This run uses the ASAP7 PDK with modified .lib files. The gates' delay, capacitance and power values were changed, so the results differ from those of the original ASAP7. The other PDK files (.lef, .gds, wire RC) are unchanged.

File: src/rtl/cw_pipe.sv
// Multi-stage carrier for the decoded control word, with per-stage stall/flush and bubble insertion.
// Optional bubble counter enabled by defining CW_PIPE_PERF_EN.
module cw_pipe #(
    parameter int unsigned CW_WIDTH = 36,
    parameter int unsigned STAGES   = 3
) (
    input  logic                         clk,
    input  logic                         rst,
    input  logic [CW_WIDTH-1:0]          cw_in,
    input  logic                         in_valid,
    output logic                         in_ready,
    input  logic [STAGES-1:0]            stall,
    input  logic [STAGES-1:0]            flush,
    output logic [STAGES*CW_WIDTH-1:0]   cw_out,
    output logic [STAGES-1:0]            valid_out,
    output logic                         retire,
    output logic [31:0]                  bubble_count
);

    logic [STAGES-1:0]   w_hold;
    logic [CW_WIDTH-1:0] r_cw [STAGES];
    logic [CW_WIDTH-1:0] w_cw_d [STAGES];
    logic [STAGES-1:0]   r_valid;
    logic [STAGES-1:0]   w_valid_d;

    // A stall anywhere downstream freezes this stage as well.
    for (genvar g = 0; g < STAGES; g++) begin : g_hold
        assign w_hold[g] = |(stall >> g);
    end

    always_comb begin
        w_cw_d    = r_cw;
        w_valid_d = r_valid;

        if (flush[0]) begin
            w_cw_d[0]    = '0;
            w_valid_d[0] = 1'b0;
        end else if (!w_hold[0]) begin
            if (in_valid) begin
                w_cw_d[0]    = cw_in;
                w_valid_d[0] = 1'b1;
            end else begin
                w_cw_d[0]    = '0;
                w_valid_d[0] = 1'b0;
            end
        end

        for (int i = 1; i < int'(STAGES); i++) begin
            if (flush[i]) begin
                w_cw_d[i]    = '0;
                w_valid_d[i] = 1'b0;
            end else if (!w_hold[i]) begin
                // Upstream frozen while this stage moves on: leave a bubble behind.
                if (w_hold[i-1]) begin
                    w_cw_d[i]    = '0;
                    w_valid_d[i] = 1'b0;
                end else begin
                    w_cw_d[i]    = r_cw[i-1];
                    w_valid_d[i] = r_valid[i-1];
                end
            end
        end
    end

    always_ff @(posedge clk or posedge rst) begin
        if (rst) begin
            for (int i = 0; i < int'(STAGES); i++) begin
                r_cw[i] <= '0;
            end
            r_valid <= '0;
        end else begin
            r_cw    <= w_cw_d;
            r_valid <= w_valid_d;
        end
    end

    for (genvar g = 0; g < STAGES; g++) begin : g_out
        assign cw_out[g*CW_WIDTH +: CW_WIDTH] = r_cw[g];
    end

    assign valid_out = r_valid;
    assign in_ready  = ~w_hold[0];
    // Flush of the last stage does not cancel the commit of its word.
    assign retire    = r_valid[STAGES-1] & ~w_hold[STAGES-1];

`ifdef CW_PIPE_PERF_EN
    logic [31:0] r_bubble_count;

    always_ff @(posedge clk or posedge rst) begin
        if (rst) begin
            r_bubble_count <= 32'd0;
        end else if (!r_valid[STAGES-1]) begin
            r_bubble_count <= r_bubble_count + 32'd1;
        end
    end

    assign bubble_count = r_bubble_count;
`else
    assign bubble_count = 32'd0;
`endif

endmodule

File: config.mk
export PLATFORM = asap7
export DESIGN_NAME = cw_pipe
export DESIGN_NICKNAME = d
export VERILOG_FILES = /design/src/rtl/cw_pipe.sv
export SDC_FILE = /design/constraint.sdc
export NUM_CORES = 1
export LEC_CHECK = 0
export BC_NLDM_LIB_FILES = /design/modified/asap7sc7p5t_AO_RVT_FF_nldm_211120.lib /design/modified/asap7sc7p5t_INVBUF_RVT_FF_nldm_220122.lib /design/modified/asap7sc7p5t_OA_RVT_FF_nldm_211120.lib /design/modified/asap7sc7p5t_SIMPLE_RVT_FF_nldm_211120.lib /design/modified/asap7sc7p5t_SEQ_RVT_FF_nldm_220123.lib
export BUFFER_PORTS_ARGS = -buffer_cell BUFx2_ASAP7_75t_R
export CORE_MARGIN = 2
export CORE_UTILIZATION = 56
export CORNER = BC
export CTS_CLUSTER_DIAMETER = 25
export DETAILED_ROUTE_END_ITERATION = 8
export PLACE_DENSITY = 0.83
export SYNTH_ARGS = -nofsm -noshare
export SYNTH_HDL_FRONTEND = slang
export SYNTH_SLANG_ARGS = --single-unit
File: constraint.sdc
# times in ps, capacitances in fF
create_clock -name clk -period 580 [get_ports clk]
set_clock_uncertainty 10 [all_clocks]
set_input_delay 87 -clock clk [delete_from_list [all_inputs] [get_ports clk]]
set_output_delay 87 -clock clk [all_outputs]
set_load 5 [all_outputs]
File: asap7_excerpts/config.mk
# Some lines of asap7/config.mk
# A value set with ?= is a default, which the design's own settings replace.
export DONT_USE_CELLS          = *x1p*_ASAP7* *xp*_ASAP7*
export DONT_USE_CELLS          += SDF* ICG*
export PLACE_DENSITY ?= 0.60
export MIN_ROUTING_LAYER       ?= M2
export MIN_CLK_ROUTING_LAYER   ?= M4
export MAX_ROUTING_LAYER       ?= M7
File: asap7_excerpts/tech.lef
# Some lines of asap7/lef/asap7_tech_1x_201209.lef
LAYER M1
  TYPE ROUTING ;
  DIRECTION VERTICAL ;
  PITCH 0.036 ;
  WIDTH 0.018 ;
END M1
LAYER M2
  TYPE ROUTING ;
  DIRECTION HORIZONTAL ;
  WIDTH 0.018 ;
  PITCH 0.045 0.036 ;
END M2
LAYER M3
  TYPE ROUTING ;
  DIRECTION VERTICAL ;
  PITCH 0.036 ;
  WIDTH 0.018 ;
END M3
LAYER M4
  TYPE ROUTING ;
  DIRECTION HORIZONTAL ;
  PITCH 0.048 ;
  WIDTH 0.024 ;
END M4
LAYER M5
  TYPE ROUTING ;
  DIRECTION VERTICAL ;
  PITCH 0.048 ;
  WIDTH 0.024 ;
END M5
LAYER M6
  TYPE ROUTING ;
  DIRECTION HORIZONTAL ;
  PITCH 0.064 ;
  WIDTH 0.032 ;
END M6
LAYER M7
  TYPE ROUTING ;
  DIRECTION VERTICAL ;
  PITCH 0.064 ;
  WIDTH 0.032 ;
  TYPE ROUTING ;
  DIRECTION VERTICAL ;
END M7
# Some lines of asap7/lef/asap7sc7p5t_28_R_1x_220121a.lef
SITE asap7sc7p5t
  CLASS CORE ;
  SIZE 0.054 BY 0.270 ;
END asap7sc7p5t
File: asap7_excerpts/setRC.tcl
# Some lines of asap7/setRC.tcl
# kohm/um and fF/um, for estimates until the routed wires are extracted.
set_layer_rc -layer M2 -resistance 4.62311E-02 -capacitance 1.84542E-01
set_layer_rc -layer M3 -resistance 3.63251E-02 -capacitance 1.53955E-01
set_layer_rc -layer M4 -resistance 2.03083E-02 -capacitance 1.89434E-01
set_layer_rc -layer M5 -resistance 1.93005E-02 -capacitance 1.71593E-01
set_layer_rc -layer M6 -resistance 1.18619E-02 -capacitance 1.76146E-01
set_layer_rc -layer M7 -resistance 1.25311E-02 -capacitance 1.47030E-01
set_wire_rc -signal -resistance 3.23151E-02 -capacitance 1.73323E-01
set_wire_rc -clock -resistance 5.13971E-02 -capacitance 1.44549E-01
File: asap7_excerpts/modified/cells.lib
/* modified .lib (not the original values) */
/* Excerpt of the modified library that the flow read. It holds, for a selection of cell families,
   the type with the most total area after synthesis of run 1. Some cells of the worst setup path
   after synthesis of run 1 are included. Some of that path's arcs have their delay table, with only
   the index points near the path's slews and loads. Further tables are examples, with their first
   few index points only. Units and nominal conditions, the same in each file, are given once.
   Everything else is left out. */
/* /design/modified/asap7sc7p5t_AO_RVT_FF_nldm_211120.lib (modified) */
library (asap7sc7p5t_AO_RVT_FF_nldm_211120) {
  delay_model : table_lookup;
  capacitive_load_unit (1,ff);
  leakage_power_unit : "1pW";
  time_unit : "1ps";
  voltage_unit : "1V";
  nom_voltage : 0.77;
  lu_table_template (delay_template_7x7_x1) {
    variable_1 : input_net_transition;
    variable_2 : total_output_net_capacitance;
  }
  cell (AO21x1_ASAP7_75t_R) {
    area : 0.08748;
    leakage_power () {
      value : 69.7128;
    }
    pin (Y) {
      direction : output;
      function : "(A1 * A2) + (B)";
      timing () {
        related_pin : "A1";
        timing_sense : positive_unate;
        timing_type : combinational;
        cell_rise (delay_template_7x7_x1) {
          index_1 ("5, 10, 20");
          index_2 ("0.72, 1.44, 2.88");
          values ( \
            "11.4441, 13.5553, 17.3368", \
            "12.259, 14.3736, 18.1501", \
            "13.6081, 15.7615, 19.5781" \
          );
        }
      }
    }
    pin (A1) {
      direction : input;
      capacitance : 0.613808;
    }
    pin (A2) {
      direction : input;
      capacitance : 0.627831;
    }
    pin (B) {
      direction : input;
      capacitance : 0.628118;
    }
  }
}
/* /design/modified/asap7sc7p5t_INVBUF_RVT_FF_nldm_220122.lib (modified) */
library (asap7sc7p5t_INVBUF_RVT_FF_nldm_211120) {
  lu_table_template (delay_template_7x7_x1) {
    variable_1 : input_net_transition;
    variable_2 : total_output_net_capacitance;
  }
  power_lut_template (power_template_7x7_x1) {
    variable_1 : input_transition_time;
    variable_2 : total_output_net_capacitance;
  }
  cell (BUFx12f_ASAP7_75t_R) {
    area : 0.26244;
    pin (Y) {
      direction : output;
      function : "A";
      timing () {
        related_pin : "A";
        timing_sense : positive_unate;
        timing_type : combinational;
        cell_rise (delay_template_7x7_x1) {
          index_1 ("10, 20");
          index_2 ("11.52, 23.04");
          values ( \
            "17.1143, 20.744", \
            "19.9502, 23.5952" \
          );
        }
      }
    }
    pin (A) {
      direction : input;
      capacitance : 3.07007;
    }
  }
  cell (BUFx2_ASAP7_75t_R) {
    area : 0.0729;
    leakage_power () {
      value : 110.463;
    }
    pin (Y) {
      direction : output;
      function : "A";
    }
    pin (A) {
      direction : input;
      capacitance : 0.68091;
    }
  }
  cell (BUFx6f_ASAP7_75t_R) {
    area : 0.1458;
    pin (Y) {
      direction : output;
      function : "A";
      timing () {
        related_pin : "A";
        timing_sense : positive_unate;
        timing_type : combinational;
        cell_rise (delay_template_7x7_x1) {
          index_1 ("20, 40, 80");
          index_2 ("11.52, 23.04, 46.08");
          values ( \
            "22.5149, 28.646, 40.4504", \
            "26.5766, 32.7055, 44.5665", \
            "31.8974, 38.0359, 49.7539" \
          );
        }
        cell_fall (delay_template_7x7_x1) {
          index_1 ("5, 10");
          index_2 ("2.88, 5.76, 11.52");
          values ( \
            "13.1782, 15.0211, 18.1181", \
            "15.1026, 16.932, 20.0518" \
          );
        }
      }
    }
    pin (A) {
      direction : input;
      capacitance : 1.57313;
    }
  }
  cell (INVx1_ASAP7_75t_R) {
    area : 0.04374;
    leakage_power () {
      value : 33.5947;
    }
    pin (Y) {
      direction : output;
      function : "!A";
      internal_power () {
        related_pin : "A";
        rise_power (power_template_7x7_x1) {
          index_1 ("5, 10");
          index_2 ("0.72, 1.44");
          values ( \
            "0.165481, 0.17043", \
            "0.15933, 0.162308" \
          );
        }
      }
    }
    pin (A) {
      direction : input;
      capacitance : 0.724739;
    }
  }
  cell (INVx3_ASAP7_75t_R) {
    area : 0.0729;
    pin (Y) {
      direction : output;
      function : "!A";
      timing () {
        related_pin : "A";
        timing_sense : negative_unate;
        timing_type : combinational;
        cell_rise (delay_template_7x7_x1) {
          index_1 ("5, 10, 20");
          index_2 ("2.88, 5.76");
          values ( \
            "8.30707, 12.1112", \
            "10.6485, 14.6314", \
            "13.922, 19.1466" \
          );
        }
      }
    }
    pin (A) {
      direction : input;
      capacitance : 2.07702;
    }
  }
}
/* /design/modified/asap7sc7p5t_OA_RVT_FF_nldm_211120.lib (modified) */
library (asap7sc7p5t_OA_RVT_FF_nldm_211120) {
  lu_table_template (delay_template_7x7_x1) {
    variable_1 : input_net_transition;
    variable_2 : total_output_net_capacitance;
  }
  power_lut_template (power_template_7x7_x1) {
    variable_1 : input_transition_time;
    variable_2 : total_output_net_capacitance;
  }
  cell (OAI22x1_ASAP7_75t_R) {
    area : 0.1458;
    leakage_power () {
      value : 132.086;
    }
    pin (Y) {
      direction : output;
      function : "(!A1 * !A2) + (!B1 * !B2)";
      timing () {
        related_pin : "A1";
        timing_sense : negative_unate;
        timing_type : combinational;
        cell_rise (delay_template_7x7_x1) {
          index_1 ("5, 10, 20");
          index_2 ("0.72, 1.44");
          values ( \
            "10.084, 12.7785", \
            "11.5732, 14.2597", \
            "13.7529, 16.9286" \
          );
        }
      }
      internal_power () {
        related_pin : "B2";
        when : "(!A1 * A2 * !B1)";
        rise_power (power_template_7x7_x1) {
          index_1 ("5, 10");
          index_2 ("0.72, 1.44");
          values ( \
            "0.398233, 0.39929", \
            "0.391409, 0.391735" \
          );
        }
      }
    }
    pin (A1) {
      direction : input;
      capacitance : 1.41322;
    }
    pin (A2) {
      direction : input;
      capacitance : 1.57552;
    }
    pin (B1) {
      direction : input;
      capacitance : 1.30318;
    }
    pin (B2) {
      direction : input;
      capacitance : 1.47413;
    }
  }
}
/* /design/modified/asap7sc7p5t_SIMPLE_RVT_FF_nldm_211120.lib (modified) */
library (asap7sc7p5t_SIMPLE_RVT_FF_nldm_250407) {
  lu_table_template (delay_template_7x7) {
    variable_1 : input_net_transition;
    variable_2 : total_output_net_capacitance;
  }
  cell (AND3x1_ASAP7_75t_R) {
    area : 0.08748;
    cell_leakage_power : 59.9685;
    leakage_power () {
      value : 59.9685;
    }
    pin (Y) {
      direction : output;
      function : "(A * B * C)";
      timing () {
        related_pin : "A";
        timing_sense : positive_unate;
        timing_type : combinational;
        cell_rise (delay_template_7x7) {
          index_1 ("5, 10");
          index_2 ("0.72, 1.44, 2.88");
          values ( \
            "18.4396, 21.4365, 26.5538", \
            "19.9096, 22.8898, 27.9993" \
          );
        }
      }
    }
    pin (A) {
      direction : input;
      capacitance : 0.93425;
    }
    pin (B) {
      direction : input;
      capacitance : 0.875799;
    }
    pin (C) {
      direction : input;
      capacitance : 0.922946;
    }
  }
  cell (NAND2x2_ASAP7_75t_R) {
    area : 0.1458;
    cell_leakage_power : 134.363;
    leakage_power () {
      value : 134.363;
    }
    pin (Y) {
      direction : output;
      function : "(!A) + (!B)";
      timing () {
        related_pin : "A";
        timing_sense : negative_unate;
        timing_type : combinational;
        cell_rise (delay_template_7x7) {
          index_1 ("5, 10, 20");
          index_2 ("1.44, 2.88, 5.76");
          values ( \
            "10.7061, 13.5106, 18.9545", \
            "12.9946, 15.8161, 21.2947", \
            "16.993, 20.3703, 26.086" \
          );
        }
      }
    }
    pin (A) {
      direction : input;
      capacitance : 2.5399;
    }
    pin (B) {
      direction : input;
      capacitance : 2.68833;
    }
  }
  cell (NOR2x1_ASAP7_75t_R) {
    area : 0.08748;
    cell_leakage_power : 37.6158;
    leakage_power () {
      value : 37.6158;
    }
    pin (Y) {
      direction : output;
      function : "(!A * !B)";
      timing () {
        related_pin : "A";
        timing_sense : negative_unate;
        timing_type : combinational;
        cell_rise (delay_template_7x7) {
          index_1 ("5, 10, 20");
          index_2 ("0.72, 1.44, 2.88");
          values ( \
            "10.9831, 14.041, 20.0218", \
            "12.9559, 16.1114, 22.1221", \
            "15.4975, 19.2597, 25.9386" \
          );
        }
      }
    }
    pin (A) {
      direction : input;
      capacitance : 1.39448;
    }
    pin (B) {
      direction : input;
      capacitance : 1.41336;
    }
  }
  cell (OR3x2_ASAP7_75t_R) {
    area : 0.10206;
    cell_leakage_power : 134.439;
    leakage_power () {
      value : 134.439;
    }
    pin (Y) {
      direction : output;
      function : "(A) + (B) + (C)";
      timing () {
        related_pin : "B";
        timing_sense : positive_unate;
        timing_type : combinational;
        cell_fall (delay_template_7x7) {
          index_1 ("5, 10");
          index_2 ("2.88, 5.76");
          values ( \
            "29.7776, 35.013", \
            "30.9526, 36.1938" \
          );
        }
      }
    }
    pin (A) {
      direction : input;
      capacitance : 0.628388;
    }
    pin (B) {
      direction : input;
      capacitance : 0.588609;
    }
    pin (C) {
      direction : input;
      capacitance : 0.617672;
    }
  }
  cell (TIEHIx1_ASAP7_75t_R) {
    area : 0.04374;
    cell_leakage_power : 0.959979;
    leakage_power () {
      value : 0.959979;
    }
    pin (H) {
      direction : output;
      function : "1";
    }
  }
}
/* /design/modified/asap7sc7p5t_SEQ_RVT_FF_nldm_220123.lib (modified) */
library (asap7sc7p5t_SEQ_RVT_FF_nldm_220123) {
  lu_table_template (delay_template_7x7) {
    variable_1 : input_net_transition;
    variable_2 : total_output_net_capacitance;
  }
  power_lut_template (passive_power_template_7x1) {
    variable_1 : input_transition_time;
  }
  cell (DFFASRHQNx1_ASAP7_75t_R) {
    area : 0.37908;
    leakage_power () {
      value : 165.884;
    }
    pin (QN) {
      direction : output;
      function : "IQN";
      timing () {
        related_pin : "CLK";
        timing_sense : non_unate;
        timing_type : rising_edge;
        cell_rise (delay_template_7x7) {
          index_1 ("5, 10");
          index_2 ("0.72, 1.44, 2.88");
          values ( \
            "51.352, 56.2614, 64.3645", \
            "53.458, 58.3814, 66.4884" \
          );
        }
      }
    }
    pin (CLK) {
      direction : input;
      capacitance : 0.583656;
      internal_power () {
        when : "(!D * !RESETN * !SETN * !QN)";
        rise_power (passive_power_template_7x1) {
          index_1 ("5, 10");
          values ( \
            "0.357915, 0.352736" \
          );
        }
      }
    }
    pin (D) {
      direction : input;
      capacitance : 0.723178;
    }
    pin (RESETN) {
      direction : input;
      capacitance : 0.931374;
    }
    pin (SETN) {
      direction : input;
      capacitance : 1.35077;
    }
    ff (IQN,IQNN) {
      clear : "!SETN";
      clocked_on : "CLK";
      next_state : "!D";
      preset : "!RESETN";
    }
  }
}
(results with the modified .lib)
; ---- Word level (Yosys, flattened, before mapping)
; Cells that the tools add are included.
[totals]
input_bits = 45
ff_bits = 111
[classes]
n_eq_ne = 3
n_bitwise = 3
n_reduce_logical = 2
n_mux = 18
[op_table]
columns = cell, count
row1 = 2-to-1 mux 36 bit, 9
row2 = 2-to-1 mux 1 bit, 9
row3 = != test 2 bit (second input constant), 2
row4 = OR reduction 3 bit, 1
row5 = != test 2 x 1 -> 1 bit (second input constant), 1
row6 = inverter 1 bit, 2
row7 = OR reduction 2 bit, 1
row8 = bitwise AND 1 bit, 1

; ---- Depth between registers and ports, before layout
; Gate-level depths: netlist of run 1.
[depth]
ltp_word = 4
depth_mapped = 7

; ---- Worst setup path before layout of run 1
; Ideal clock, no wire load.
[synth_timing]
kind = input-to-output
start = input port stall[2]
end = output port in_ready
required_time_ps = 483.0
setup_slack_ps = 293.2
t_arrival_ps = 189.8
stages = 5
cell_sequence = BUFx6f -> OR3x2 -> INVx3 -> BUFx6f -> BUFx12f
[synth_between]
elab_chain_cells = 2
[synth_lines]
columns = element, line
row1 = start: declaration, 12  ; input logic [STAGES-1:0] stall,
row2 = OR reduction 3 bit, 28  ; assign w_hold[g] = |(stall >> g);
row3 = inverter 1 bit, 82  ; assign in_ready = ~w_hold[0];
row4 = end: declaration, 11  ; output logic in_ready,
; No other way between the ends.

; ---- Worst setup path in the final report of run 1
[layout_timing]
start = input port stall[2]
end = register r_cw, in the netlist cw_out[56]
[layout_between]
elab_chain_cells = 4
[layout_lines]
columns = element, line
row1 = OR reduction 3 bit, 28
row2 = 2-to-1 mux 36 bit, 54  ; if (w_hold[i-1]) begin
row3 = 2-to-1 mux 36 bit, 52  ; end else if (!w_hold[i]) begin
row4 = 2-to-1 mux 36 bit, 49  ; if (flush[i]) begin
row5 = end signal: assignment, 72  ; r_cw <= w_cw_d;
row6 = end: declaration, 21  ; logic [CW_WIDTH-1:0] r_cw [STAGES];
; Parallel ways exist; a longest one is shown, timed or not. The select of a mux whose other input is x is not followed.
; A chain may end at the register's enable or synchronous reset.

; ---- Cells and area after synthesis of run 1, for the excerpt's cell types
[synth_cells_by_type]
columns = cell_type, count, area_um2
row1 = DFFASRHQNx1, 111, 42.078
row2 = OAI22x1, 74, 10.789
row3 = INVx1, 115, 5.030
row4 = BUFx2, 49, 3.572
row5 = AND3x1, 37, 3.237
row6 = BUFx6f, 6, 0.875
row7 = NAND2x2, 2, 0.292
row8 = BUFx12f, 1, 0.262
row9 = NOR2x1, 2, 0.175
row10 = OR3x2, 1, 0.102
row11 = AO21x1, 1, 0.087
row12 = INVx3, 1, 0.073
row13 = TIEHIx1, 1, 0.044
row14 = other types (6), 81, 7.596
row15 = all cells, 482, 74.212

; ---- Slew, load and delay along the worst setup path after synthesis of run 1
; Ideal clock, no wire load.
[synth_path_start]
kind = input-to-output
port_arrival_ps = 87.0
[synth_arcs]
columns = cell_type, arc, edge_in_out, input_slew_ps, fanout, load_cap_fF, cell_delay_ps, t_out_ps
row1 = BUFx6f, A -> Y, fall -> fall, 0.0, 5, 6.33, 13.4, 100.4
row2 = OR3x2, B -> Y, fall -> fall, 9.9, 2, 2.90, 30.9, 131.4
row3 = INVx3, A -> Y, fall -> rise, 15.5, 3, 4.94, 15.8, 147.1
row4 = BUFx6f, A -> Y, rise -> rise, 20.1, 10, 12.03, 22.8, 170.0
row5 = BUFx12f, A -> Y, rise -> rise, 17.7, 10, 13.31, 19.9, 189.8
[synth_path_end]
t_arrival_ps = 189.8
required_time_ps = 483.0
setup_slack_ps = 293.2

(results with the modified .lib)
==> results of run 1 <==
[sequential cells by signal, indices dropped and copies added (netlist names)]
| name | flops |
|---|---|
| valid_out | 3 |
| cw_out | 108 |
[kinds of logic (layout without fill, tap and decap cells)]
family	count (synthesis)	count (layout)
buffers and inverters	178	293
AND/OR/NAND/NOR	79	79
flip-flops	111	111
other	2	143
AO/OA/AOI/OAI	112	112
[Yosys cell counts (all sizes together)]
cell type	count	share of area
INV	116	0.069
BUF	62	0.071
OA21	36	0.050
OAI21	1	0.0016
OAI22	74	0.15
AND2	36	0.042
NOR2	2	0.0024
OR3	2	0.0026
NAND2	2	0.0039
AO21	1	0.0012
DFFASRHQN	111	0.57
TIELO	1	0.00059
AND3	37	0.044
TIEHI	1	0.00059
[power groups by stage]
stage	clock [mW]	combinational, mW	sequential, mW
2_1_floorplan	0	0.0596	0.179
3_3_place_gp	0	0.0646	0.179
3_5_place_dp	0	0.0651	0.179
4_1_cts	0.162	0.0651	0.173
5_1_grt	0.170	0.0687	0.173
6_report	0.161	0.0657	0.173
[path summary, 6_finish.rpt]
path	startpoint	to	slack, ps	depth (start not counted)
hold / removal	flush[0]	valid_out[0]$_DFFE_PP0P_	35	3
min in group asynchronous	rst	cw_out[13]$_DFFE_PP0P_	44	2
max in group asynchronous	rst	cw_out[34]$_DFFE_PP0P_	389	3
setup reg to reg	cw_out[20]$_DFFE_PP0P_	cw_out[20]$_DFFE_PP0P_	415	3
hold reg to reg	cw_out[31]$_DFFE_PP0P_	cw_out[67]$_DFFE_PP0P_	43	1
setup / recovery	stall[2]	cw_out[56]$_DFFE_PP0P_	201	5
[worst max-delay path: cells and delay by family]
kind	cells	cell delay (ps)
simple gates	2	168
compound gates	1	45
buf+inv	2	85
[per-layer routing]
| metal | GRT usage | share of wire | vias up |
|---|---|---|---|
| M1 | - | - | 1854 |
| M2 | 0.1579 | 0.31 | 2723 |
| M3 | 0.1685 | 0.49 | 412 |
| M4 | 0.04162 | 0.13 | 122 |
| M5 | 0.04166 | 0.071 | 0 |
| M6 | 0 | 0 | 0 |
| M7 | 0 | 0 | - |
[layout make-up]
type | instances | area (um^2) | share of cell area
clock buffer | 13 | 1.633 | 0.01787
clock inverter | 2 | 0.1458 | 0.001596
inverter | 116 | 5.132 | 0.05618
multi-input combinational | 191 | 21.72 | 0.2378
sequential | 111 | 42.08 | 0.4606
tap | 84 | 2.449 | 0.02681
tie | 143 | 6.255 | 0.06846
timing repair buffer | 162 | 11.94 | 0.1307
[per-stage QoR]
stage	power, mW	instance area (um^2)
after floorplan	0.2383	80.38
after global placement	0.2433	89.58
after detailed placement	0.2439	89.58
after CTS	0.4005	91.36
after global routing	0.4115	91.36
final	0.4001	91.36
==> impl_metrics.toml, run 1 <==
[timing]
relSlewSlack = 0.1674
rsz0062_at_grt = "no"
fin_crit_ps = 379.2
finalHoldViolations = 0
finalSetupTns_ps = 0
fmax_mhz = 2637
final.setup.worst_slack_ps = 200.8
tightest_slew_ps = 266.4
finalCritPeriodShare = 0.6538
setup_viol = 0
slew_violations = 0
timing.hold.ws_ps = 34.79

[power_and_ir_drop]
p_switching_mw = 0.1547
p_int_mw = 0.2453
power_frac_comb = 0.164
p_sw_frac = 0.3866
p_per_area_nw_per_um2 = 4379
leakagePower_nw = 39.88
clkPwrFrac = 0.403
peakVddDrop_uv = 2013
power_frac_seq = 0.432

[worst_hold_path]
min_path_type = "input pin to flip-flop"

[synth]
synth-seq-area-share = 0.5670
ys_seq_elements = 111
syn_area_per_cell_um2 = 0.1540
synth-xor-area-share = 0
syn_area_um2 = 74.21
ys_warn_count = 1
yosys.area_share.adder = 0
syn_inst = 482
synth_cell_type_count = 19
synth-simple-area-share = 0.09489
synth_comb_area_leader = "compound AO/OA/AOI/OAI gates"
synth_compound_area_frac = 0.1976

[cts]
cts_resized = 0
cts_buffers = 9
cts_setup_buffers = 0
clk_pin_slew_worst_paths_ps = 26
tritoncts = "done"
h-tree-depth = 3
clk_latency_ps = 58
cts.sinks = 111
cts-root-buf = "BUFx4"
cts.path.max_buffers = 2
cts_hold_buf = 0

[placement]
dpl_worst_slack_ps = 146.2
placed_cells = 807
place_congestion = 0.5562
port_buffers = 157
place_hpwl_mm = 1.301

[drt]
wl_m4_um = 216
drc_errors = 0
drtIter0Drc = 125
wl_m2_um = 523
wl_per_cell_um = 2.043
drtAntennaViolNets = 0
drt-vias-per-instance = 6.218
finalWirelength_mm = 1.679
dr.pass1.iters = 3
wl_m3_um = 820
vias = 5111

[final_layout]
drive_gt1_frac = 0.3455
syn_to_final_growth_pct = 23.10
final_nets = 779
utilization = 0.7037
final-instance-count-excl-fill = 822
fillers = 692
layout_commonest_cell = "BUFx2"
layout_common_cells = "158 x BUFx2, 114 x INVx1, 111 x DFFASRHQNx1, 111 x TIEHIx1, 74 x OAI22x1"
diodes = 0

[setup_path]
slowest_delay_ps = 133
critPathLaunchType = "input pin"
critPathKind = "input pin to flip-flop"
critical_path_arrival_ps = 404
worstPathCellList = "BUFx2, OR3x2, INVx3, NAND2x2, OAI22x1"
cp.required_ps = 605
crit_path_end_kind = "flip-flop"
critPathSlowestCell = "NAND2x2"
worstPathMaxFanout = 39

[outcome]
status = "finished clean"

[global_routing]
grt_pass1_wl_mm = 2.594
first_global_vias = 4731
grt.overflow.total = 0
grt_use_total = 0.08333
grt_max_degree = 57

[job]
drv_cap = 0

[floorplanning]
dieWidth_um = 15.51
die_h_um = 15.51
initial_core_util = 0.5717
core-area_um2 = 129.8
die_area_um2 = 240.6
boundaryPins = 190
num_rows = 42
(Power assumes the default switching activity.)
==> run 2: changes to the inputs <==
Settings changed: CORE_UTILIZATION 56 to 52, PLACE_DENSITY 0.83 to 0.78.
Clock period 580 ps to 370 ps, I/O delays scaled along.
(results with the modified .lib)
==> impl_metrics.toml, run 2 (synthesis results as in run 1) <==
[drt]
finalWirelength_mm = 1.711
vias = 5106
wl_per_cell_um = 2.059
dr.pass1.iters = 4
drt-vias-per-instance = 6.144
drc_errors = 0
drtAntennaViolNets = 0
drtIter0Drc = 127

[global_routing]
first_global_vias = 4854
grt_pass1_wl_mm = 2.612
grt.overflow.total = 0
grt_max_degree = 45
grt_use_total = 0.08163

[outcome]
status = "finished clean"

[cts]
cts-root-buf = "BUFx4"
h-tree-depth = 3
clk_latency_ps = 60
clk_pin_slew_worst_paths_ps = 26
tritoncts = "done"
cts.path.max_buffers = 2
cts_buffers = 9
cts.sinks = 111

[floorplanning]
boundaryPins = 190
die_area_um2 = 254.3
dieWidth_um = 15.95
initial_core_util = 0.5381
die_h_um = 15.95
core-area_um2 = 137.9
num_rows = 43

[worst_hold_path]
min_path_type = "input pin to async pin"

[setup_path]
critPathLaunchType = "input pin"
path_common_cell = "BUFx2"
cp.required_ps = 305
worstPathCellList = "BUFx2, OR3x2, INVx3, BUFx3, BUFx2"
critPathTopFamily = "buffers and inverters"
critPathKind = "input pin to output pin"
critPathSlowestCell = "BUFx3"
crit_path_end_kind = "output pin"
slowest_delay_ps = 53
worstPathMaxFanout = 38
path_buf_inv = 4
critical_path_arrival_ps = 226

[final_layout]
layout_commonest_cell = "BUFx2"
multi_input_area_um2 = 21.72
final_nets = 786
stdcell_area_um2 = 92.60
diodes = 0
layout_common_cells = "160 x BUFx2, 114 x INVx1, 111 x DFFASRHQNx1, 111 x TIEHIx1, 74 x OAI22x1"
seqCellArea_um2 = 42.08
largest_reg_flops = 108
syn_to_final_growth_pct = 24.77
drive_gt1_frac = 0.3517
fillers = 757

[timing]
slew_violations = 0
relSlewSlack = 0.4528
finalHoldViolations = 0
setup_viol = 0
rsz0062_at_grt = "no"
finalCritPeriodShare = 0.7886
fmax_mhz = 3427
finalSetupTns_ps = 0
tightest_slew_ps = 175.1
fin_crit_ps = 291.8

[placement]
place_hpwl_mm = 1.352
port_buffers = 157
dpl_cell_area_um2 = 90.26
place_congestion = 0.5594

[power_and_ir_drop]
leakagePower_nw = 41.70
power_frac_seq = 0.409
p_switching_mw = 0.2451
power_frac_comb = 0.158
p_sw_frac = 0.3693
p_int_mw = 0.4185
clkPwrFrac = 0.433
p_per_area_nw_per_um2 = 7167
peakVddDrop_uv = 3395

[job]
drv_cap = 0
[run 2: cell types whose count changed in the layout (fill, tap and decap cells not counted), moves of 2 or more]
cell / delta
INVx3: -3
BUFx6f: +3
BUFx3: +2
BUFx2: +2
[run 2: through the flow]
step	instances	power (mW)	util	hold WS (ps)	setup slack [ps]
detailed placement	814	0.3844	0.6544	46.23	79.90
finish	831	0.6637	0.6714	8.370	78.23
CTS	831	0.6651	0.6714	9.067	79.84
floorplan	623	0.3735	-	45.29	137.6
global placement	814	0.3834	0.6544	45.80	81.55
global route	831	0.6818	0.6714	7.227	73.80
[run 2: worst paths after layout]
path,endpoint,cells after the start,slack (ps),start
worst min register to register,cw_out[54]$_DFFE_PP0P_,1,41,cw_out[18]$_DFFE_PP0P_
min in group clk,cw_out[19]$_DFFE_PP0P_,3,9,cw_in[19]
worst max-delay path,in_ready,5,78,stall[2]
max in group asynchronous,cw_out[62]$_DFFE_PP0P_,4,243,rst
worst max register to register,cw_out[35]$_DFFE_PP0P_,3,207,cw_out[35]$_DFFE_PP0P_
worst min-delay path,cw_out[11]$_DFFE_PP0P_,3,8,rst
[run 2: power by group through the flow]
stage	Combinational [mW]	Clock [mW]	Sequential (mW)
after floorplan	0.0934	0	0.280
after global placement	0.103	0	0.280
after detailed placement	0.104	0	0.280
after CTS	0.105	0.289	0.271
after global routing	0.110	0.300	0.271
final	0.105	0.287	0.271
[run 2: area by class of cell]
class / count / area share
Sequential cell: 111 / 0.4544
Clock buffer: 15 / 0.02362
Timing Repair Buffer: 169 / 0.1371
Multi-Input combinational cell: 191 / 0.2346
Tie cell: 143 / 0.06755
Inverter: 116 / 0.05558
Tap cell: 86 / 0.02708
[run 2: routing by layer]
metal	track usage	vias to the layer above	part of all wire	wire, um
M1	-	1868	-	-
M2	0.1591	2743	0.32	543
M3	0.1656	376	0.48	813
M4	0.03541	119	0.13	215
M5	0.04146	0	0.081	138
M6	0	0	0	0
M7	0	-	0	0
[run 2: what timing repair did]
item / CTS / global route
gates resized for setup: 0 / 0
endpoints found under the hold margin: 2 / 0
setup buffers: 0 / 0
hold buffers: 2 / 0
[run 2: worst min-delay path, delay by kind of cell]
family   cells  cell delay [ps]
buf+inv      3               66
==> run 3: changes to the inputs <==
Clock period 370 ps to 295 ps, I/O delays scaled along.
(results with the modified .lib)
==> impl_metrics.toml, run 3 (synthesis results as in run 1) <==
[floorplanning]
die_area_um2 = 254.3
die_h_um = 15.95
boundaryPins = 190
dieWidth_um = 15.95
num_rows = 43
initial_core_util = 0.5381
core-area_um2 = 137.9

[cts]
cts_setup_buffers = 0
cts_hold_buf = 12
cts_buffers = 9
cts_resized = 0
clk_latency_ps = 59
cts-root-buf = "BUFx4"
cts.sinks = 111
h-tree-depth = 3
clk_pin_slew_worst_paths_ps = 26
tritoncts = "done"
cts.path.max_buffers = 2

[global_routing]
busiest_layer = "M3"
grtUsagem4 = 0.03809
grt_pass1_wl_mm = 2.602
grt_use_m2 = 0.1555
first_global_vias = 4968
grt.m3_usage = 0.1697
grt.overflow.total = 0
grt_max_degree = 42
grt_use_total = 0.08050

[final_layout]
seqCellArea_um2 = 42.08
largest_reg_flops = 108
fillers = 712
drive_gt1_frac = 0.3792
multi_input_area_um2 = 21.72
layout_commonest_cell = "BUFx2"
final_nets = 819
diodes = 0
layout_common_cells = "188 x BUFx2, 114 x INVx1, 111 x DFFASRHQNx1, 111 x TIEHIx1, 74 x OAI22x1"
syn_to_final_growth_pct = 27.88
utilization = 0.6881

[timing]
finalHoldViolations = 0
finalSetupTns_ps = 0
finalCritPeriodShare = 0.8399
setup_viol = 0
tightest_slew_ps = 124.1
rsz0062_at_grt = "no"
fmax_mhz = 4036
relSlewSlack = 0.6123
fin_crit_ps = 247.8
slew_violations = 0

[power_and_ir_drop]
p_per_area_nw_per_um2 = 8287
p_sw_frac = 0.3925
p_switching_mw = 0.3087
leakagePower_nw = 43.68
power_frac_comb = 0.182
p_int_mw = 0.4777
peakVddDrop_uv = 4025
power_frac_seq = 0.432
clkPwrFrac = 0.386

[drt]
wl_m3_um = 857
wl_m2_um = 538
drc_errors = 0
finalWirelength_mm = 1.722
drtIter0Drc = 164
drt-vias-per-instance = 6.058
wl_m4_um = 222
dr.pass1.iters = 4
drtAntennaViolNets = 0
wl_per_cell_um = 1.993
vias = 5234

[setup_path]
worstPathMaxFanout = 38
critical_path_arrival_ps = 194
crit_path_end_kind = "output pin"
rrSetupSlack_ps = 131
cp.required_ps = 241
r2r-end = "cw_out[35]$_DFFE_PP0P_"
critPathLaunchType = "input pin"
r2r_start = "cw_out[35]$_DFFE_PP0P_"
worstRegToRegCells = 3
critPathKind = "input pin to output pin"

[outcome]
status = "finished clean"

[placement]
place_hpwl_mm = 1.366
place_congestion = 0.5634
port_buffers = 157

[worst_hold_path]
min_path_type = "input pin to async pin"

[job]
drv_cap = 0
==> run 3: cell count changes in the layout (fill, tap and decap cells not counted), sizes merged <==
cell,change
INV,+2
BUF,+31
==> run 3: power groups by stage <==
stage | Combinational, mW | Clock [mW] | Sequential (mW)
global placement | 0.133 | 0 | 0.352
floorplan | 0.117 | 0 | 0.351
CTS | 0.137 | 0.305 | 0.340
finish | 0.143 | 0.303 | 0.340
detailed placement | 0.134 | 0 | 0.352
global route | 0.150 | 0.320 | 0.340
==> run 3: worst max-delay path by stage <==
| stage | start | to | cells past startpoint |
|---|---|---|---|
| after floorplan | stall[2] | cw_out[18]$_DFFE_PP0P_ | 7 |
| after global placement | stall[2] | in_ready | 5 |
| after detailed placement | stall[2] | cw_out[48]$_DFFE_PP0P_ | 6 |
| after CTS | valid_out[2]$_DFFE_PP0P_ | retire | 2 |
| after global routing | valid_out[2]$_DFFE_PP0P_ | retire | 2 |
| final | stall[2] | in_ready | 5 |
==> run 3: final cells by class <==
class / instances / area share
Sequential cell: 111 / 0.4434
Multi-Input combinational cell: 191 / 0.2289
Timing Repair Buffer: 202 / 0.1638
Tie cell: 143 / 0.06591
Inverter: 116 / 0.05423
Tap cell: 86 / 0.02642
Clock buffer: 13 / 0.01552
Clock inverter: 2 / 0.001844
==> run 3: stage by stage <==
stage | hold WS (ps) | worst slack (ps) | cell area (um^2) | instances | total power, mW
6_report | 3.052 | 47.22 | 94.90 | 864 | 0.7864
5_1_grt | 0.3537 | 43.44 | 94.90 | 864 | 0.8101
4_1_cts | 0.1151 | 49.43 | 93.66 | 847 | 0.7824
3_5_place_dp | 46.16 | 50.64 | 91.14 | 820 | 0.4859
3_3_place_gp | 45.47 | 53.32 | 91.14 | 820 | 0.4848
2_1_floorplan | 39.46 | 73.87 | 80.39 | 623 | 0.4684
==> run 3: per-layer routing <==
layer | vias up | share of wire
M1 | 1934 | -
M2 | 2810 | 0.31
M3 | 377 | 0.50
M4 | 113 | 0.13
M5 | 0 | 0.059
M6 | 0 | 0
M7 | - | 0
==> run 3: critical path: stages <==
cell and delay, ps:
BUFx2 21, OR3x2 35, INVx3 15, BUFx6f 33, BUFx2 33
